### config.mk
export PLATFORM = asap7
export DESIGN_NAME = pe_fanout_tx
export DESIGN_NICKNAME = d
export VERILOG_FILES = /design/src/rtl/pe_fanout_tx.sv
export SDC_FILE = /design/constraint.sdc
export NUM_CORES = 1
export LEC_CHECK = 0
export BUFFER_PORTS_ARGS = -buffer_cell BUFx3_ASAP7_75t_R
export CORE_MARGIN = 1.2
export CORE_UTILIZATION = 59
export CORNER = TC
export DETAILED_ROUTE_END_ITERATION = 10
export GPL_TIMING_DRIVEN = 0
export PLACE_DENSITY = 0.82
export SYNTH_ARGS = -nofsm -noshare
export SYNTH_HDL_FRONTEND = slang
export SYNTH_SLANG_ARGS = --single-unit
### constraint.sdc
# times in ps, capacitances in fF
create_clock -name clk -period 350 [get_ports clk]
set_input_delay 52.5 -clock clk [delete_from_list [all_inputs] [get_ports clk]]
set_output_delay 52.5 -clock clk [all_outputs]
set_load 2 [all_outputs]
### src/rtl/pe_fanout_tx.sv
// Egress network interface: buffers PE packets in a small FIFO and replicates
// each one into FANOUT router flits with consecutive destinations, skipping SELF_ADDRESS.
module pe_fanout_tx #(
  parameter int PACKET_SIZE  = 32,
  parameter int DEST_WIDTH   = 4,
  parameter int FANOUT       = 4,
  parameter int DEST_BASE    = 0,
  parameter int SELF_ADDRESS = 1,
  parameter int DEPTH        = 4
) (
  input  logic                            clk,
  input  logic                            rst,
  input  logic                            PE_NI_valid,
  input  logic [PACKET_SIZE-1:0]          PE_NI_packet,
  output logic                            PE_NI_ready,
  output logic                            NI_R_valid,
  output logic [DEST_WIDTH+PACKET_SIZE-1:0] NI_R_flit,
  input  logic                            NI_R_ready,
  output logic [15:0]                     flit_count
);

  localparam int PTR_W = $clog2(DEPTH);
  localparam int CNT_W = PTR_W + 1;
  localparam int IDX_W = (FANOUT > 1) ? $clog2(FANOUT) : 1;

  typedef enum logic [1:0] {
    ST_EMPTY,
    ST_SEND,
    ST_SKIP
  } state_t;

  logic [PACKET_SIZE-1:0] mem [DEPTH];
  logic [PTR_W-1:0]       wr_ptr;
  logic [PTR_W-1:0]       rd_ptr;
  logic [CNT_W-1:0]       count;
  logic [IDX_W-1:0]       idx;
  logic [DEST_WIDTH-1:0]  dest;
  state_t                 state;
  logic                   push;
  logic                   advance;
  logic                   last_copy;
  logic                   pop;

  // Destination wraps naturally modulo 2^DEST_WIDTH.
  assign dest = DEST_WIDTH'(DEST_BASE) + DEST_WIDTH'(idx);

  // NOTE: every signal assigned in always_comb gets a default first so no latch is inferred.
  always_comb begin
    state = ST_EMPTY;
    if (count != '0) begin
      state = (dest == DEST_WIDTH'(SELF_ADDRESS)) ? ST_SKIP : ST_SEND;
    end
  end

  // All outputs are decoded from registered state only; no input-to-output path.
  assign PE_NI_ready = (count != CNT_W'(DEPTH));
  assign NI_R_valid  = (state == ST_SEND);
  assign NI_R_flit   = NI_R_valid ? {dest, mem[rd_ptr]} : '0;

  assign push      = PE_NI_valid && PE_NI_ready;
  assign advance   = (state == ST_SKIP) || ((state == ST_SEND) && NI_R_ready);
  assign last_copy = (idx == IDX_W'(FANOUT - 1));
  assign pop       = advance && last_copy;

  // NOTE: packet storage has no reset; the count gates every read, so stale data is never visible.
  always_ff @(posedge clk) begin
    if (push) begin
      mem[wr_ptr] <= PE_NI_packet;
    end
  end

  // NOTE: sequential state uses non-blocking assignments only, so all registers update together.
  always_ff @(posedge clk or posedge rst) begin
    if (rst) begin
      wr_ptr     <= '0;
      rd_ptr     <= '0;
      count      <= '0;
      idx        <= '0;
      flit_count <= '0;
    end else begin
      if (push) begin
        wr_ptr <= wr_ptr + PTR_W'(1);
      end
      if (pop) begin
        rd_ptr <= rd_ptr + PTR_W'(1);
      end
      case ({push, pop})
        2'b10:   count <= count + CNT_W'(1);
        2'b01:   count <= count - CNT_W'(1);
        default: count <= count;
      endcase
      if (advance) begin
        idx <= last_copy ? '0 : idx + IDX_W'(1);
      end
      if (NI_R_valid && NI_R_ready) begin
        flit_count <= flit_count + 16'd1;
      end
    end
  end

endmodule

==> results of run 1 <==
## path summary, 6_finish.rpt
kind                                                 start                          to  depth (start not counted)
worst max-delay path                 rd_ptr[0]$_DFFE_PP0P_               NI_R_flit[10]                          5
worst min-delay path                      PE_NI_packet[12]        mem[2][12]$_DFFE_PP_                          3
worst max register to register        count[0]$_DFFE_PP0P_        mem[1][23]$_DFFE_PP_                          7
worst min register to register  flit_count[15]$_DFFE_PP0P_  flit_count[15]$_DFFE_PP0P_                          2
max in group asynchronous                              rst   flit_count[3]$_DFFE_PP0P_                          2
min in group asynchronous                              rst   flit_count[5]$_DFFE_PP0P_                          2
## worst reg2reg max path, stage delays in order (launching register included)
cell         delay (ps)
DFFASRHQNx1          67
BUFx3                33
NAND2x1              29
OA21x2               40
AND3x1               29
BUFx5                31
BUFx2                41
AO21x1               29
## state kept, by name (all words and copies together), names as in the netlist
signal,cells
flit_count,16
count,3
idx,2
rd_ptr,2
wr_ptr,2
mem,128
## logic make-up after synthesis
logic type      Yosys count  synth area share, %
simple gates            231                 19.7
flops                   153                 45.2
buf+inv                 147                 9.16
other cells               2               0.0845
compound gates          237                 22.5
xor+xnor                 21                 3.28
## cells in the final DEF (no fill, tap or decap), drive strengths merged
cell,netlist,routed
BUF,57,213
NOR2,136,136
AO21,131,131
DFFHQN,128,128
INV,90,97
NAND2,66,66
OA211,65,65
OA21,37,37
DFFASRHQN,25,25
TIEHI,1,25
XNOR2,20,20
OR2,7,7
AND3,7,7
OR4,6,6
OR3,6,6
OAI21,2,2
OR5,2,2
TIELO,1,2
AOI22,1,1
XOR2,1,1
AND4,1,1
AO32,1,1
## stage by stage
| stage | instances | setup slack, ps | hold WS [ps] |
|---|---|---|---|
| 2_1_floorplan | 816 | 67.1 | 60.7 |
| 3_3_place_gp | 999 | 27.1 | 66.4 |
| 3_5_place_dp | 999 | 25.0 | 66.2 |
| 4_1_cts | 1068 | -14.0 | 0.733 |
| 5_1_grt | 1075 | -22.4 | 4.31 |
| 6_report | 1075 | -13.0 | 7.90 |
## power groups by stage
stage | Sequential (uW) | Combinational [uW] | Clock, uW
3_5_place_dp | 1200 | 1620 | 0
5_1_grt | 1200 | 1850 | 562
6_report | 1190 | 1770 | 546
3_3_place_gp | 1200 | 1600 | 0
4_1_cts | 1180 | 1680 | 547
2_1_floorplan | 1180 | 1270 | 0
## area by class of cell
type / count / area, sq um / share of cell area, %
buffer: 55 / 6.42 / 5.08
clock buffer: 26 / 5.60 / 4.43
clock inverter: 6 / 0.481 / 0.381
inverter: 90 / 3.99 / 3.16
multi-input combinational: 489 / 47.2 / 37.4
sequential: 153 / 46.8 / 37.0
tap: 96 / 2.80 / 2.22
tie: 27 / 1.18 / 0.935
timing repair buffer: 132 / 11.8 / 9.31
timing repair inverter: 1 / 0.0729 / 0.0577
## routing by layer
layer	routed length, um	vias to the layer above
M5	64	2
M1	-	2892
M3	1060	486
M4	218	79
M2	792	3968
M6	0	0
M7	0	-
## repair_timing
item                       in CTS  in global routing
setup endpoints to repair      33                 33
hold buffers                   32                  1
hold endpoints to repair      128                  1
pin swaps                       0                  1
cloned                          0                  6
setup buffers                   5                  2
gates resized for setup        28                 33
==> results.yml, run 1 <==
place:
  place_area_sq_um: 115
  place_congestion: 0.554
  hpwl_um: 1420
  io_buffer_count: 87
die:
  design.die.area_sq_um: 245
  start_util_pct: 60.6
  coreArea_sq_um: 171
  boundaryPins: 90
  die_w_um: 15.6
  die_h_um: 15.6
  rows: 48
global_route:
  grt_start_max_net_pins: 26
  grtUsagem3_pct: 21.8
  m4_usage_pct: 2.86
  grt_usage_pct: 10.6
  m2_usage_pct: 23.7
  grt_pass1_wl_um: 3370
  grt_pass1_vias: 7051
  grt-busiest-layer: "M2"
  grt-ovfl-total: 0
clock_network:
  cts-root-buf: "BUFx4"
  cts_tree: "built"
  cts_buffers: 17
  clk_latency_ps: 84
  clk_pin_slew_ps: 16
  h-tree-depth: 4
  cts.sinks: 153
  cts.path.max_buffers: 2
power:
  p_comb_share_pct: 50.6
  ir_drop_uv: 7880
  sw_frac_of_total_pct: 33.7
  p_int_uw: 2320
  p_leak_uw: 0.107
  seq_power_share_pct: 33.9
  p_per_area_nw_per_um2: 27700
  power_frac_clock_pct: 15.6
  power.total_uw: 3500
  netSwitchingPower_uw: 1180
worst_setup_path:
  critPathBufInv: 3
  critPathMaxFanout: 10
  cp.required_ps: 298
  path_cells: "BUFx3 -> BUFx3 -> OA211x2 -> OA21x2 -> BUFx3"
  critical_path_class: "flop to output port"
  end_kind: "output port"
  critPathSlowestCell: "DFFASRHQNx1"
  worstPathArrival_ps: 310
  path_delay_family: "buffers and inverters"
  slowest_delay_ps: 78
  rrSetupSlack_ps: 38
  cp_common_cell: "BUFx3"
  critPathLaunchType: "flop"
status:
  violations: "setup timing"
  status: "finished, violations left"
layout:
  antennaDiodeCount: 0
  fin_util_pct: 74.0
  nFillCells: 818
  area_growth_pct: 22.1
  drive_gt1_share_pct: 35.9
  final_nets: 1002
  final_area_sq_um: 126
worst_hold_path:
  min_path_type: "input pin to flop"
logic_synthesis:
  synthCells: 791
  yosysMostFrequentCell: "NOR2x1"
  async_reset_ff_share_pct: 16.3
  synth_cell_types: 29
  synth_area_leaders: "DFFHQNx1 (36%), NOR2x1 (11%), AO21x1 (11%)"
  synthTopCellsByCount: "NOR2x1 (136), AO21x1 (130), DFFHQNx1 (128)"
  yosysWarnings: 1
  netlist.area_leader.share_pct: 36.1
  yosysTopAreaCell: "DFFHQNx1"
  syn_area_sq_um: 103
  yosys_register_bits: 153
  avgSynthCellArea_sq_um: 0.131
  synthFlopType: "DFFHQNx1"
  ys_seq_area_share_pct: 45.2
detailed_routing:
  drt_iter0_markers: 173
  drc: 0
  ant_nets: 0
  wire_per_inst_um: 1.99
  totalWireLength_um: 2140
  first_pass_iters: 4
  vias: 7427
  via_per_inst: 6.91
timing:
  finalMaxSlewViolations: 0
  setup_viol: 32
  fin_skew_ps: 5.21
  tns_ps: -334
  fin_ws_ps: -13.0
  max_freq_mhz: 2760
  slew-limit-headroom_pct: 32.9
  worst_pin_slew_ps: 215
  hold_viol: 0
  fin_crit_ps: 363
  fin_crit_sh_pct: 104
  rsz0062_at_grt: "yes"
flow_run:
  cap_violations: 0
Power figures use the tool's default switching activity.
==> run 2: changes to the inputs <==
--- a/config.mk
+++ b/config.mk
@@ -5,7 +5,7 @@
 export SDC_FILE = /design/constraint.sdc
 export NUM_CORES = 1
 export LEC_CHECK = 0
-export BUFFER_PORTS_ARGS = -buffer_cell BUFx3_ASAP7_75t_R
+export BUFFER_PORTS_ARGS = -buffer_cell BUFx2_ASAP7_75t_R
 export CORE_MARGIN = 1.2
 export CORE_UTILIZATION = 59
 export CORNER = TC
==> run 2 against run 1 <==
Against the previous run:
- the flow still finishes with violations (setup timing)
- cell count fell by 0.19%
- die area unchanged
- flip-flop and latch count unchanged
- maximum frequency is 0.72% higher
- via count shrank 1.1%
- wire length shrank 3.6%
- critical endpoint is now NI_R_flit[28]
- clock skew rose by 0.12 ps
- combinational power is 3% higher
==> results.yml, run 2 (same netlist as run 1, synthesis figures left out) <==
status:
  status: "finished, violations left"
  violations: "setup timing"
die:
  boundaryPins: 90
  die_w_um: 15.6
  coreArea_sq_um: 171
  design.die.area_sq_um: 245
  start_util_pct: 60.6
  rows: 48
  die_h_um: 15.6
flow_run:
  cap_violations: 0
timing:
  fin_crit_ps: 360
  fin_skew_ps: 5.33
  holdWs_ps: 6.32
  max_freq_mhz: 2770
  hold_viol: 0
  fin_ws_ps: -10.4
  rsz0062_at_grt: "yes"
  fin_crit_sh_pct: 103
  slew-limit-headroom_pct: 34.0
  finalMaxSlewViolations: 0
  setup_viol: 32
  worst_pin_slew_ps: 211
worst_setup_path:
  rr_worst_depth: 8
  end_kind: "output port"
  cp.required_ps: 298
  worst-path-stages: 6
  slowest_delay_ps: 75
  cp_common_cell: "BUFx6f"
  critPathBufInv: 3
  worstPathArrival_ps: 308
  path_delay_family: "flip-flops"
  critical_path_class: "flop to output port"
  critPathSlowestCell: "DFFASRHQNx1"
  critPathLaunchType: "flop"
  path_cells: "BUFx6f -> BUFx6f -> NAND2x1 -> OA211x2 -> OA21x2 -> BUFx6f"
  critPathMaxFanout: 10
clock_network:
  cts_buffers: 17
  clk_latency_ps: 85
  cts.path.max_buffers: 2
  clk_pin_slew_ps: 15
  cts.sinks: 153
  cts_tree: "built"
  h-tree-depth: 4
  cts-root-buf: "BUFx4"
layout:
  final_area_sq_um: 126
  antennaDiodeCount: 0
  final_nets: 1001
  fin_util_pct: 73.7
  nFillCells: 902
  multi_input_area_sq_um: 47.2
  drive_gt1_share_pct: 35.7
  regMostFlops: "mem"
  reg.largest.list: "mem: 128 flops, flit_count: 16 flops, count: 3 flops"
  seq_area_sq_um: 46.8
  layout_common_cells: "NOR2x1 (136), AO21x1 (130), DFFHQNx1 (128)"
  area_growth_pct: 21.5
  layout_commonest_cell: "NOR2x1"
  largest_reg_flops: 128
detailed_routing:
  totalWireLength_um: 2060
  drt_iter0_markers: 159
  drc: 0
  ant_nets: 0
  wire_per_inst_um: 1.92
  first_pass_iters: 4
  vias: 7347
  via_per_inst: 6.85
global_route:
  grt-ovfl-total: 0
  grt_pass1_wl_um: 3300
  grt_pass1_vias: 6868
  grt_start_max_net_pins: 26
  grt_usage_pct: 10.4
worst_hold_path:
  hold_depth: 3
  min_path_type: "input pin to flop"
place:
  place_congestion: 0.565
  hpwl_um: 1360
  io_buffer_count: 87
  place_area_sq_um: 114
power:
  p_per_area_nw_per_um2: 27800
  p_leak_uw: 0.105
  ir_drop_uv: 7160
run 2: changes by cell type in the layout (fill, tap and decap cells not counted), moves of 2 or more:
cell    previous run  this run
BUFx3             98        23
BUFx2             54       110
BUFx6f            28        47
BUFx4f             2         5
BUFx24             3         1
INVx3              6         4
run 2: what timing repair did:
item / CTS / global route
pin swaps: 1 / 0
setup buffers: 8 / 0
endpoints found under the hold margin: 128 / 0
setup endpoints to repair: 33 / 33
cloned: 4 / 1
hold buffers: 32 / 0
gates resized for setup: 72 / 34
run 2: final timing paths:
check                                           startpoint                          to  slack [ps]
worst min-delay path                            NI_R_ready          idx[0]$_DFFE_PP0P_           6
max in group asynchronous                              rst  flit_count[13]$_DFFE_PP0P_         288
worst min register to register  flit_count[15]$_DFFE_PP0P_  flit_count[15]$_DFFE_PP0P_          66
worst max register to register        count[2]$_DFFE_PP0P_  flit_count[14]$_DFFE_PP0P_          34
worst max-delay path                 rd_ptr[0]$_DFFE_PP0P_               NI_R_flit[28]         -10
min in group asynchronous                              rst   flit_count[2]$_DFFE_PP0P_          19
run 2: per-layer routing:
metal / wire length, um / up-vias / GRT usage [%] / part of all wire (%)
M2: 769 / 3921 / 23.7 / 37
M7: 0 / - / 0 / 0
M1: - / 2890 / - / -
M6: 0 / 0 / 0 / 0
M3: 998 / 458 / 20.8 / 48
M5: 73 / 0 / 3.06 / 3.5
M4: 218 / 78 / 3.19 / 11
run 2: layout make-up:
type	instances	share of cell area, %
Clock inverter	3	0.174
Tie cell	27	0.939
Buffer	55	5.01
Multi-Input combinational cell	489	37.5
Tap cell	96	2.23
Sequential cell	153	37.2
Inverter	90	3.18
Clock buffer	28	4.20
Timing Repair inverter	1	0.0580
Timing Repair Buffer	131	9.47
run 2: where the power goes:
group	leakage [uW]	internal [uW]	switching (uW)
clock	0.00796	307	193
combinational	0.0635	1040	779
sequential	0.0339	983	201
total	0.105	2330	1170
run 2: worst register-to-register path, stage delays in order (launching register included):
cell	delay, ps
DFFASRHQNx1	69
AND3x4	36
AO21x2	32
BUFx3	24
BUFx3	22
OR3x1	28
BUFx3	25
OR3x1	33
XNOR2x2	29
run 2: per-stage QoR:
step                      setup WS (ps)  instances  TNS (ps)  power (uW)
after floorplan                    67.1        816         0        2450
after global placement             22.2        999         0        2740
after detailed placement           23.0        999         0        2760
after CTS                         -13.5       1074      -367        3420
after global routing              -21.6       1073      -621        3620
final                             -10.4       1073      -270        3500
==> run 3: changes to the inputs <==
==> config.mk (replaced) <==
export PLATFORM = asap7
export DESIGN_NAME = pe_fanout_tx
export DESIGN_NICKNAME = d
export VERILOG_FILES = /design/src/rtl/pe_fanout_tx.sv
export SDC_FILE = /design/constraint.sdc
export NUM_CORES = 1
export LEC_CHECK = 0
export CORE_MARGIN = 1.2
export CORE_UTILIZATION = 60
export CORNER = TC
export DETAILED_ROUTE_END_ITERATION = 10
export DONT_BUFFER_PORTS = 1
export GPL_TIMING_DRIVEN = 0
export PLACE_DENSITY = 0.78
export SYNTH_ARGS = -nofsm -noshare
export SYNTH_HDL_FRONTEND = slang
export SYNTH_SLANG_ARGS = --single-unit
==> run 3 against run 2 <==
Against the previous run:
- the run ends with hold timing unresolved
- power is 6.2% lower
- cell count is 2.1% lower
- setup slack better by 13 ps
- core utilization is 1.6 points lower
- via count is 1.3% lower
- critical path depth is 1 lower
==> results.yml, run 3 (same netlist as run 1, synthesis figures left out) <==
worst_setup_path:
  critPathMaxFanout: 10
  critical_path_class: "flop to output port"
  worstPathArrival_ps: 295
  critPathLaunchType: "flop"
  end_kind: "output port"
  cp.required_ps: 298
layout:
  layout_commonest_cell: "NOR2x1"
  antennaDiodeCount: 0
  area_growth_pct: 17.9
  reg.largest.list: "mem: 128 flops, flit_count: 16 flops, count: 3 flops"
  final-instance-count-excl-fill: 1050
  final_area_sq_um: 122
  regMostFlops: "mem"
  fin_util_pct: 72.0
  largest_reg_flops: 128
  layout_common_cells: "NOR2x1 (136), AO21x1 (130), DFFHQNx1 (128)"
  drive_gt1_share_pct: 34.2
  final_nets: 978
power:
  p_per_area_nw_per_um2: 26900
  ir_drop_uv: 6700
  p_comb_share_pct: 48.3
  sw_frac_of_total_pct: 34.6
  p_int_uw: 2150
  p_leak_uw: 0.0991
  power_frac_clock_pct: 15.6
  seq_power_share_pct: 36.1
  netSwitchingPower_uw: 1130
  power.total_uw: 3280
clock_network:
  clk_latency_ps: 84
  cts.path.max_buffers: 2
  clk_pin_slew_ps: 16
  cts_tree: "built"
  h-tree-depth: 4
  cts-root-buf: "BUFx4"
  cts_buffers: 17
  cts.sinks: 153
global_route:
  grt_usage_pct: 10.7
  m4_usage_pct: 3.00
  m2_usage_pct: 23.8
  grt-busiest-layer: "M2"
  grt_start_max_net_pins: 26
  grt_pass1_wl_um: 3340
  grtUsagem3_pct: 22.1
  grt_pass1_vias: 6825
  grt-ovfl-total: 0
timing:
  fin_skew_ps: 5.47
  max_freq_mhz: 2880
  fin_crit_ps: 348
  slew-limit-headroom_pct: 33.0
  fin_crit_sh_pct: 99.3
  setup_viol: 0
  finalMaxSlewViolations: 0
  hold_viol: 1
  worst_pin_slew_ps: 214
  rsz0062_at_grt: "yes"
  holdWs_ps: -0.162
worst_hold_path:
  min_path_type: "input pin to async pin"
detailed_routing:
  vias: 7251
  wire_per_inst_um: 2.00
  first_pass_iters: 4
  drt_iter0_markers: 206
  totalWireLength_um: 2100
  drc: 0
  ant_nets: 0
  via_per_inst: 6.91
die:
  die_w_um: 15.5
  design.die.area_sq_um: 241
  rows: 48
  coreArea_sq_um: 169
  die_h_um: 15.5
  start_util_pct: 61.1
  boundaryPins: 90
place:
  dp_cells: 912
  hpwl_um: 1400
  place_area_sq_um: 107
  io_buffer_count: 0
  place_congestion: 0.541
status:
  violations: "hold timing"
  status: "finished, violations left"
flow_run:
  cap_violations: 0
run 3: cell count changes in the layout (fill, tap and decap cells not counted):
| cell | delta |
|---|---|
| INVx3 | -1 |
| BUFx3 | -8 |
| BUFx6f | -29 |
| BUFx24 | +1 |
| BUFx4f | -2 |
| BUFx10 | -1 |
| BUFx2 | +17 |
run 3: worst max-delay path, cell delays in order (launching register included):
cell	delay, ps
DFFASRHQNx1	65
AND3x4	38
AO21x2	33
INVx5	17
BUFx12f	25
OA21x2	26
run 3: cell type report:
type / instances / area, sq um
Sequential cell: 153 / 46.8
Fill cell: 849 / 47.4
Buffer: 55 / 6.15
Timing Repair Buffer: 109 / 8.22
Clock buffer: 28 / 5.42
Multi-Input combinational cell: 489 / 47.2
Tap cell: 96 / 2.80
Clock inverter: 3 / 0.219
Tie cell: 27 / 1.18
Inverter: 90 / 3.99
run 3: path summary, 6_finish.rpt:
path / start / to / slack (ps) / cells past startpoint
worst min-delay path: rst / idx[1]$_DFFE_PP0P_ / -0.2 / 1
worst max-delay path: count[1]$_DFFE_PP0P_ / NI_R_flit[19] / 2 / 5
worst max register to register: count[0]$_DFFE_PP0P_ / mem[0][25]$_DFFE_PP_ / 25 / 8
worst min register to register: mem[3][17]$_DFFE_PP_ / mem[3][17]$_DFFE_PP_ / 71 / 2
min in group clk: NI_R_ready / idx[0]$_DFFE_PP0P_ / 5 / 3
max in group asynchronous: rst / rd_ptr[1]$_DFFE_PP0P_ / 303 / 1
run 3: timing repair:
action,CTS,global route
pin swaps,0,0
setup endpoints to repair,33,32
gates cloned,1,1
setup buffers,7,2
hold buffers,98,0
endpoints found under the hold margin,133,0
resized for setup,26,11
run 3: per-layer routing:
metal	share of wire, %	wire length, um
M2	37	768
M3	50	1050
M4	10	218
M5	3.0	63
M6	0	0
M7	0	0
run 3: per-stage QoR:
| step | worst slack [ps] | TNS [ps] |
|---|---|---|
| after floorplan | 67.1 | 0 |
| after global placement | 36.9 | 0 |
| after detailed placement | 34.4 | 0 |
| after CTS | -1.29 | -6.31 |
| after global routing | -6.87 | -157 |
| final | 2.36 | 0 |
run 3: power groups by stage:
stage | Clock, uW | Sequential (uW) | Combinational [uW]
final | 512 | 1190 | 1590
after global routing | 531 | 1200 | 1660
after CTS | 514 | 1180 | 1570
after detailed placement | 0 | 1200 | 1410
after global placement | 0 | 1200 | 1390
after floorplan | 0 | 1180 | 1270
